`config.mk`:
```
export PLATFORM = asap7
export DESIGN_NAME = vga_cell_scanner
export DESIGN_NICKNAME = d
export VERILOG_FILES = /design/src/rtl/vga_cell_scanner.sv
export SDC_FILE = /design/constraint.sdc
export NUM_CORES = 1
export LEC_CHECK = 0
export BUFFER_PORTS_ARGS = -buffer_cell BUFx2_ASAP7_75t_R
export CELL_PAD_IN_SITES_DETAIL_PLACEMENT = 0
export CELL_PAD_IN_SITES_GLOBAL_PLACEMENT = 1
export CORE_ASPECT_RATIO = 0.8
export CORE_MARGIN = 1.2
export CORE_UTILIZATION = 26
export CORNER = TC
export DETAILED_ROUTE_END_ITERATION = 8
export HOLD_SLACK_MARGIN = 10.0
export MAX_ROUTING_LAYER = M5
export PLACE_DENSITY = 0.51
export SLEW_MARGIN = 5
export SYNTH_ARGS = -nofsm -noshare
export SYNTH_HDL_FRONTEND = slang
export SYNTH_SLANG_ARGS = --single-unit
```
`constraint.sdc`:
```
# times in ps, capacitances in fF
create_clock -name clk -period 527 [get_ports clk]
set_input_delay 105.4 -clock clk [delete_from_list [all_inputs] [get_ports clk]]
set_output_delay 105.4 -clock clk [all_outputs]
set_load 2 [all_outputs]
```
`src/rtl/vga_cell_scanner.sv`:
```
// vga_cell_scanner
// Generates the 640x480@60 VGA raster from a divided system clock and maps
// each visible pixel onto a cell of the life grid (CELL_PX x CELL_PX pixels
// per cell). The current cell's memory address and column/row indices are
// presented combinationally from registers; the returned cell_alive bit and
// colour are merged into a registered RGB332 pixel alongside the syncs.
//
// Ports:
//   clk, rst    system clock, asynchronous active-high reset
//   cell_alive  grid-memory read data (1 clk latency after grid_addr)
//   color       RGB332 from the colour generator (combinational on indices)
//   grid_addr   {y_index[6:0], x_index[6:0]}
//   x_index     current cell column
//   y_index     current cell row
//   hsync       active-low horizontal sync, registered
//   vsync       active-low vertical sync, registered
//   rgb         registered RGB332 pixel
//   frame_tick  one-clk pulse at the start of vertical blank
//
// The raster geometry is parameterised; the defaults give standard 640x480.
module vga_cell_scanner #(
    parameter int         CLK_DIV    = 4,
    parameter int         CELL_PX    = 5,
    parameter logic [7:0] DEAD_COLOR = 8'h00,
    parameter int         H_VIS      = 640,
    parameter int         H_FP       = 16,
    parameter int         H_SYNC     = 96,
    parameter int         H_BP       = 48,
    parameter int         V_VIS      = 480,
    parameter int         V_FP       = 10,
    parameter int         V_SYNC     = 2,
    parameter int         V_BP       = 33
) (
    input  logic        clk,
    input  logic        rst,
    input  logic        cell_alive,
    input  logic [7:0]  color,
    output logic [13:0] grid_addr,
    output logic [7:0]  x_index,
    output logic [7:0]  y_index,
    output logic        hsync,
    output logic        vsync,
    output logic [7:0]  rgb,
    output logic        frame_tick
);

    localparam int H_TOT = H_VIS + H_FP + H_SYNC + H_BP;
    localparam int V_TOT = V_VIS + V_FP + V_SYNC + V_BP;
    localparam int H_SS  = H_VIS + H_FP;
    localparam int H_SE  = H_SS + H_SYNC - 1;
    localparam int V_SS  = V_VIS + V_FP;
    localparam int V_SE  = V_SS + V_SYNC - 1;
    localparam int DW    = $clog2(CLK_DIV);
    localparam int SW    = (CELL_PX > 2) ? $clog2(CELL_PX) : 1;

    logic [DW-1:0] div_cnt;
    logic [9:0]    h_cnt, v_cnt;
    logic [SW-1:0] sub_x, sub_y;

    logic          pix_tick;
    logic          h_last, v_last, h_vis, v_vis;
    logic [9:0]    h_nxt, v_nxt;
    logic [SW-1:0] sub_x_nxt, sub_y_nxt;
    logic [7:0]    x_nxt, y_nxt;
    logic [7:0]    rgb_nxt;
    logic          hsync_nxt, vsync_nxt;

    assign pix_tick  = (div_cnt == DW'(CLK_DIV - 1));
    assign h_last    = (h_cnt == 10'(H_TOT - 1));
    assign v_last    = (v_cnt == 10'(V_TOT - 1));
    assign h_vis     = (h_cnt < 10'(H_VIS));
    assign v_vis     = (v_cnt < 10'(V_VIS));
    assign grid_addr = {y_index[6:0], x_index[6:0]};

    // Raster counters and cell indices. Cells are tracked with sub-cell
    // counters so no divider is needed; indices sit at 0 through blanking
    // so the first visible pixel of each line/frame starts on cell 0.
    always_comb begin
        h_nxt     = h_last ? 10'd0 : h_cnt + 10'd1;
        v_nxt     = v_cnt;
        sub_x_nxt = sub_x;
        x_nxt     = x_index;
        sub_y_nxt = sub_y;
        y_nxt     = y_index;

        if (!h_vis || h_cnt == 10'(H_VIS - 1)) begin
            sub_x_nxt = '0;
            x_nxt     = 8'd0;
        end else if (sub_x == SW'(CELL_PX - 1)) begin
            sub_x_nxt = '0;
            x_nxt     = x_index + 8'd1;
        end else begin
            sub_x_nxt = sub_x + SW'(1);
        end

        if (h_last) begin
            v_nxt = v_last ? 10'd0 : v_cnt + 10'd1;
            // v wrap (524->0) lands here too, so rows are already 0 for line 0
            if (!v_vis || v_cnt == 10'(V_VIS - 1)) begin
                sub_y_nxt = '0;
                y_nxt     = 8'd0;
            end else if (sub_y == SW'(CELL_PX - 1)) begin
                sub_y_nxt = '0;
                y_nxt     = y_index + 8'd1;
            end else begin
                sub_y_nxt = sub_y + SW'(1);
            end
        end
    end

    // Pixel for the current raster position; cell_alive/color belong to the
    // index registers that have been stable since the previous pix_tick.
    always_comb begin
        rgb_nxt = 8'h00;
        if (h_vis && v_vis)
            rgb_nxt = cell_alive ? color : DEAD_COLOR;
        hsync_nxt = ~((h_cnt >= 10'(H_SS)) && (h_cnt <= 10'(H_SE)));
        vsync_nxt = ~((v_cnt >= 10'(V_SS)) && (v_cnt <= 10'(V_SE)));
    end

    always_ff @(posedge clk or posedge rst) begin
        if (rst) begin
            div_cnt    <= '0;
            h_cnt      <= 10'd0;
            v_cnt      <= 10'd0;
            sub_x      <= '0;
            sub_y      <= '0;
            x_index    <= 8'd0;
            y_index    <= 8'd0;
            rgb        <= 8'h00;
            hsync      <= 1'b1;
            vsync      <= 1'b1;
            frame_tick <= 1'b0;
        end else begin
            // registered off the pix_tick that leaves the last visible line
            frame_tick <= pix_tick && h_last && (v_cnt == 10'(V_VIS - 1));
            if (pix_tick) begin
                div_cnt <= '0;
                rgb     <= rgb_nxt;
                hsync   <= hsync_nxt;
                vsync   <= vsync_nxt;
                h_cnt   <= h_nxt;
                v_cnt   <= v_nxt;
                sub_x   <= sub_x_nxt;
                sub_y   <= sub_y_nxt;
                x_index <= x_nxt;
                y_index <= y_nxt;
            end else begin
                div_cnt <= div_cnt + DW'(1);
            end
        end
    end

endmodule

```
Word level (Yosys, flattened, before mapping)
Index checks and enable logic that the tools add are counted.
{"block": "totals", "register_bits": 55, "in_bits": 11, "output_inout_bits": 41, "word_cells": 60}
{"block": "classes", "n_addsub": 7, "n_lt_le_gt_ge": 6, "n_eq_ne": 7, "muxes": 13, "n_bitwise": 2, "n_reduce_logical": 14}
{"operator": "two-way mux 8 bit", "n": 6}
{"operator": "equality test 10 bit (second input constant)", "n": 3}
{"operator": "adder 10 x 1 -> 10 bit (second input constant)", "n": 2}
{"operator": "two-way mux 10 bit", "n": 2}
{"operator": "adder 8 x 1 -> 8 bit (second input constant)", "n": 2}
{"operator": "two-way mux 3 bit", "n": 4}
{"operator": "equality test 10 x 9 -> 1 bit (second input constant)", "n": 1}
{"operator": "greater-or-equal comparator 10 bit (second input constant)", "n": 1}
{"operator": "greater-or-equal comparator 10 x 9 -> 1 bit (second input constant)", "n": 1}
{"operator": "less-or-equal comparator 10 bit (second input constant)", "n": 1}
{"operator": "less-or-equal comparator 10 x 9 -> 1 bit (second input constant)", "n": 1}
{"operator": "< comparator 10 bit (second input constant)", "n": 1}
{"operator": "< comparator 10 x 9 -> 1 bit (second input constant)", "n": 1}
{"operator": "adder 3 x 1 -> 3 bit (second input constant)", "n": 2}
{"operator": "equality test 3 bit (second input constant)", "n": 2}
{"operator": "logical AND 1 bit", "n": 5}
{"operator": "AND reduction 2 bit", "n": 2}
{"operator": "nonzero test 2 bit", "n": 2}
{"operator": "AND reduction 3 bit", "n": 1}
{"operator": "adder 2 x 1 -> 2 bit (second input constant)", "n": 1}
{"operator": "equality test 2 bit (second input constant)", "n": 1}
{"operator": "logical NOT 1 bit", "n": 2}
{"operator": "logical OR 1 bit", "n": 2}
{"operator": "two-way mux 2 bit", "n": 1}
{"operator": "NOT 1 bit", "n": 2}

Logic depth before layout (Yosys ltp)
{"block": "depth", "ltp_word": 5, "depth_mapped": 7, "ltp_nobuf": 5}

Worst setup path after synthesis
OpenSTA, ideal clock, no wires.
{"block": "synth_path", "path_type": "register to register", "startpoint": "reg div_cnt[0]", "endpoint": "reg v_cnt[8]", "setup_ps": 18.9, "arrival_time_ps": 277.1, "required_time_ps": 508.1, "setup_slack_ps": 231.0, "path_stages_with_launch": 8, "path_buffers": 2, "synth_period_minus_slack_ps": 296.0, "path_cell_list": "DFFASRHQNx1 -> OR2x2 -> BUFx6f -> OR2x2 -> BUFx3 -> OR3x1 -> OR4x1 -> XOR2x2"}
{"block": "synth_between", "elab_chain_cells": 2}
{"element": "start, declared", "line_no": "56", "source": "logic [DW-1:0] div_cnt;"}
{"element": "start signal, assigned", "line_no": "149", "source": "div_cnt <= div_cnt + DW'(1);"}
{"element": "equality test 2 bit", "line_no": "68", "source": "assign pix_tick = (div_cnt == DW'(CLK_DIV - 1));"}
{"element": "AND reduction 2 bit (no line)"}
{"element": "end signal, assigned", "line_no": "143", "source": "v_cnt <= v_nxt;"}
{"element": "end, declared", "line_no": "57", "source": "logic [9:0] h_cnt, v_cnt;"}
Every way passes these cells.
A chain may end at the register's enable or synchronous reset.

Worst setup path in the final report
{"block": "layout_path", "startpoint": "reg div_cnt[0]", "endpoint": "reg v_cnt[6]"}
The elaborated chain is that of the path after synthesis.

==> impl_metrics.json <==
{
  "groute.usage.overall_pct": 6.22,
  "cts.sinks": 55,
  "core_um2": 164,
  "power_switching_uw": 47.9,
  "hp-class": "reg2reg",
  "die_x_um": 16.9,
  "fin_worst_skew_ps": 3.89,
  "max_freq_mhz": 3120,
  "crit_chain": "OR2x2 -> OR3x2 -> OR2x6 -> OR4x1 -> XOR2x2",
  "worstSetupStartpointType": "flip-flop",
  "worst-path-buf-inv": 0,
  "worstReg2RegStart": "div_cnt[0]",
  "cap_viol_max_count": 0,
  "fin_crit_sh_pct": 60.9,
  "worst_pin_slew_ps": 132,
  "wl_m3_um": 382,
  "cts.clk_slew.worst_paths_ps": 30,
  "wl_m2_um": 450,
  "reg2reg_to": "v_cnt[6]",
  "slew_violations": 0,
  "ys_ff_latch": 55,
  "ys.flop_type": "DFFASRHQNx1",
  "synth_top_cell_area_share_pct": 47.6,
  "clk-insertion-delay-late_ps": 61,
  "holdPathStages": 1,
  "first_pass_iters": 4,
  "cellLeakagePower_nw": 38.0,
  "hold_viol_final": 0,
  "swShare_pct": 32.8,
  "setup_violations": 0,
  "slowest_delay_ps": 81,
  "grt_pass1_wl_um": 1450,
  "dr.first_iter.drc_count": 75,
  "dpl_worst_slack_ps": 211,
  "combPwrFrac_pct": 6.7,
  "slew_headroom_pct": 58.7,
  "crit_path_end_kind": "flip-flop",
  "initial_core_util_pct": 26.8,
  "yosys_warnings": 1,
  "cts_tree": "done",
  "diodes": 0,
  "cts-resized-gates": 0,
  "p_seq_share_pct": 51.3,
  "syn-cell-area_um2": 43.8,
  "r2r_slack_ps": 206,
  "fp-row-count": 42,
  "drive_gt1_share_pct": 27.3,
  "fillers": 822,
  "via_per_inst": 6.46,
  "die_h_um": 14.0,
  "dieArea_um2": 237,
  "numCtsBuffers": 5,
  "postCtsHoldBufs": 0,
  "routedWlPerCell_um": 1.91,
  "crit_slowest_cell": "DFFASRHQNx1",
  "m4_length_um": 45,
  "dr_total_vias": 3100,
  "timing.setup.tns_ps": 0,
  "cp_data_arrival_time_ps": 366,
  "crit_type": "reg2reg",
  "drc": 0,
  "gr-total-overflow": 0,
  "gp_congestion": 0.571,
  "avgSynthCellArea_um2": 0.145,
  "io_buffers": 51,
  "ir_worst_vdd_uv": 1120,
  "ys_top_cells_by_area": "DFFASRHQNx1 (48%), AO21x1 (5.6%), INVx1 (4.4%)",
  "postCtsSetupRepairBufs": 0,
  "synth_cell_types": 33,
  "rsz0062_at_grt": "no",
  "syn2layout_area_growth_pct": 17.2,
  "power.density_nw_per_um2": 2840,
  "ioPinCount": 52,
  "yosysTopAreaCell": "DFFASRHQNx1",
  "setup_slack_ps": 206,
  "grt_pass1_vias": 2787,
  "status": "completed",
  "root_buffer": "BUFx4",
  "clk_path_buf_depth": 2,
  "async_flop_share_pct": 100,
  "wirelength_um": 915,
  "cp_top_family": "simple AND/OR/NAND/NOR gates",
  "ant_nets": 0,
  "required_ps": 572,
  "netlist_instances": 303,
  "hpwlAfterDp_um": 670,
  "reg2regPathDepth": 5,
  "synth-seq-area-share_pct": 47.6,
  "fin_crit_ps": 321,
  "grt_max_degree": 29,
  "hold_start": "hsync",
  "layout.nets": 406,
  "h-tree-depth": 2,
  "internal_power_uw": 98.0,
  "clkPwrFrac_pct": 42.0,
  "cp_max_fo": 19,
  "worst_hold_path.endpoint": "hsync",
  "crit_start": "div_cnt[0]"
}
## synth_stat cells, types with 6 or more instances
| library cell | n |
|---|---|
| DFFASRHQNx1 | 55 |
| OR5x1 | 7 |
| BUFx2 | 18 |
| INVx1 | 44 |
| AND5x1 | 6 |
| NAND2x1 | 8 |
| NOR2x1 | 10 |
| OA21x2 | 7 |
| XOR2x2 | 11 |
| OR2x2 | 12 |
| AND3x1 | 10 |
| OR4x1 | 14 |
| AND4x1 | 7 |
| AO22x1 | 10 |
| AO21x1 | 28 |
| OR3x1 | 19 |
## layout by cell type, fill, tap and decap left out, drive strengths merged, types with 7 or more instances in the layout
cell type,Yosys,routed
OA21,7,7
OR3,20,20
BUF,21,58
AO21,29,29
AND3,10,10
TIEHI,1,55
AO22,10,10
AND4,7,7
OR5,7,7
NOR2,10,10
OR2,13,13
DFFASRHQN,55,55
NAND2,8,8
XOR2,11,11
OR4,15,15
INV,44,46
## cells by family (layout without fill, tap and decap cells)
family | count (synthesis) | in the layout | synth area share [%]
other | 1 | 55 | 0.0998
DFF | 55 | 55 | 47.6
AOI/OAI and AO/OA | 64 | 64 | 15.4
and+or+nand+nor | 102 | 102 | 22.6
buffers and inverters | 65 | 104 | 8.52
xor gates and xnor gates | 16 | 16 | 5.86
## metal layers
metal	vias up	part of all wire, %	GRT usage [%]
M7	-	0	-
M3	140	42	8.12
M4	40	4.9	1.21
M6	0	0	-
M2	1746	49	12.4
M5	0	4.0	1.81
M1	1174	-	-
## how the worst max path moves through the flow
| stage | end | slack (ps) | cells past startpoint |
|---|---|---|---|
| finish | v_cnt[6] | 206 | 5 |
| global route | v_cnt[6] | 196 | 5 |
| CTS | v_cnt[6] | 205 | 5 |
| detailed placement | v_cnt[6] | 211 | 5 |
| global placement | v_cnt[6] | 214 | 5 |
| floorplan | hsync | 209 | 1 |
## power by group through the flow
stage          sequential (mW)  combinational, mW  clock [mW]
2_1_floorplan           0.0775            0.00650           0
3_3_place_gp            0.0774            0.00990           0
3_5_place_dp            0.0775            0.00984           0
4_1_cts                 0.0748            0.00990      0.0640
5_1_grt                 0.0748             0.0107      0.0675
6_report                0.0748            0.00977      0.0613
## registers in the layout, indices dropped and copies added, names as in the netlist
name,flops
div_cnt,2
frame_tick,1
h_cnt,10
hsync,1
rgb,8
sub_x,3
sub_y,3
v_cnt,10
vsync,1
x_index,8
y_index,8
## stage by stage
step / total power [mW] / instance area [µm²] / hold slack, ps / utilization, % / cells
2_1_floorplan: 0.0840 / 46.2 / 55.2 / - / 357
3_5_place_dp: 0.0873 / 50.6 / 57.6 / 31.0 / 472
3_3_place_gp: 0.0873 / 50.6 / 56.5 / 31.0 / 472
4_1_cts: 0.149 / 51.4 / 56.5 / 31.4 / 480
5_1_grt: 0.153 / 51.4 / 54.4 / 31.4 / 480
6_report: 0.146 / 51.4 / 58.5 / 31.4 / 480
## layout make-up
cell class / count / area, µm² / share of cell area [%]
inverters: 44 / 1.94 / 3.78
tie cells: 55 / 2.41 / 4.68
well taps: 84 / 2.45 / 4.77
flip-flops and latches: 55 / 20.8 / 40.6
multi-input cells: 182 / 19.2 / 37.4
repair buffers: 52 / 3.81 / 7.41
clock inverters: 2 / 0.146 / 0.284
clock buffers: 6 / 0.583 / 1.14
Power figures use the tool's default switching activity.
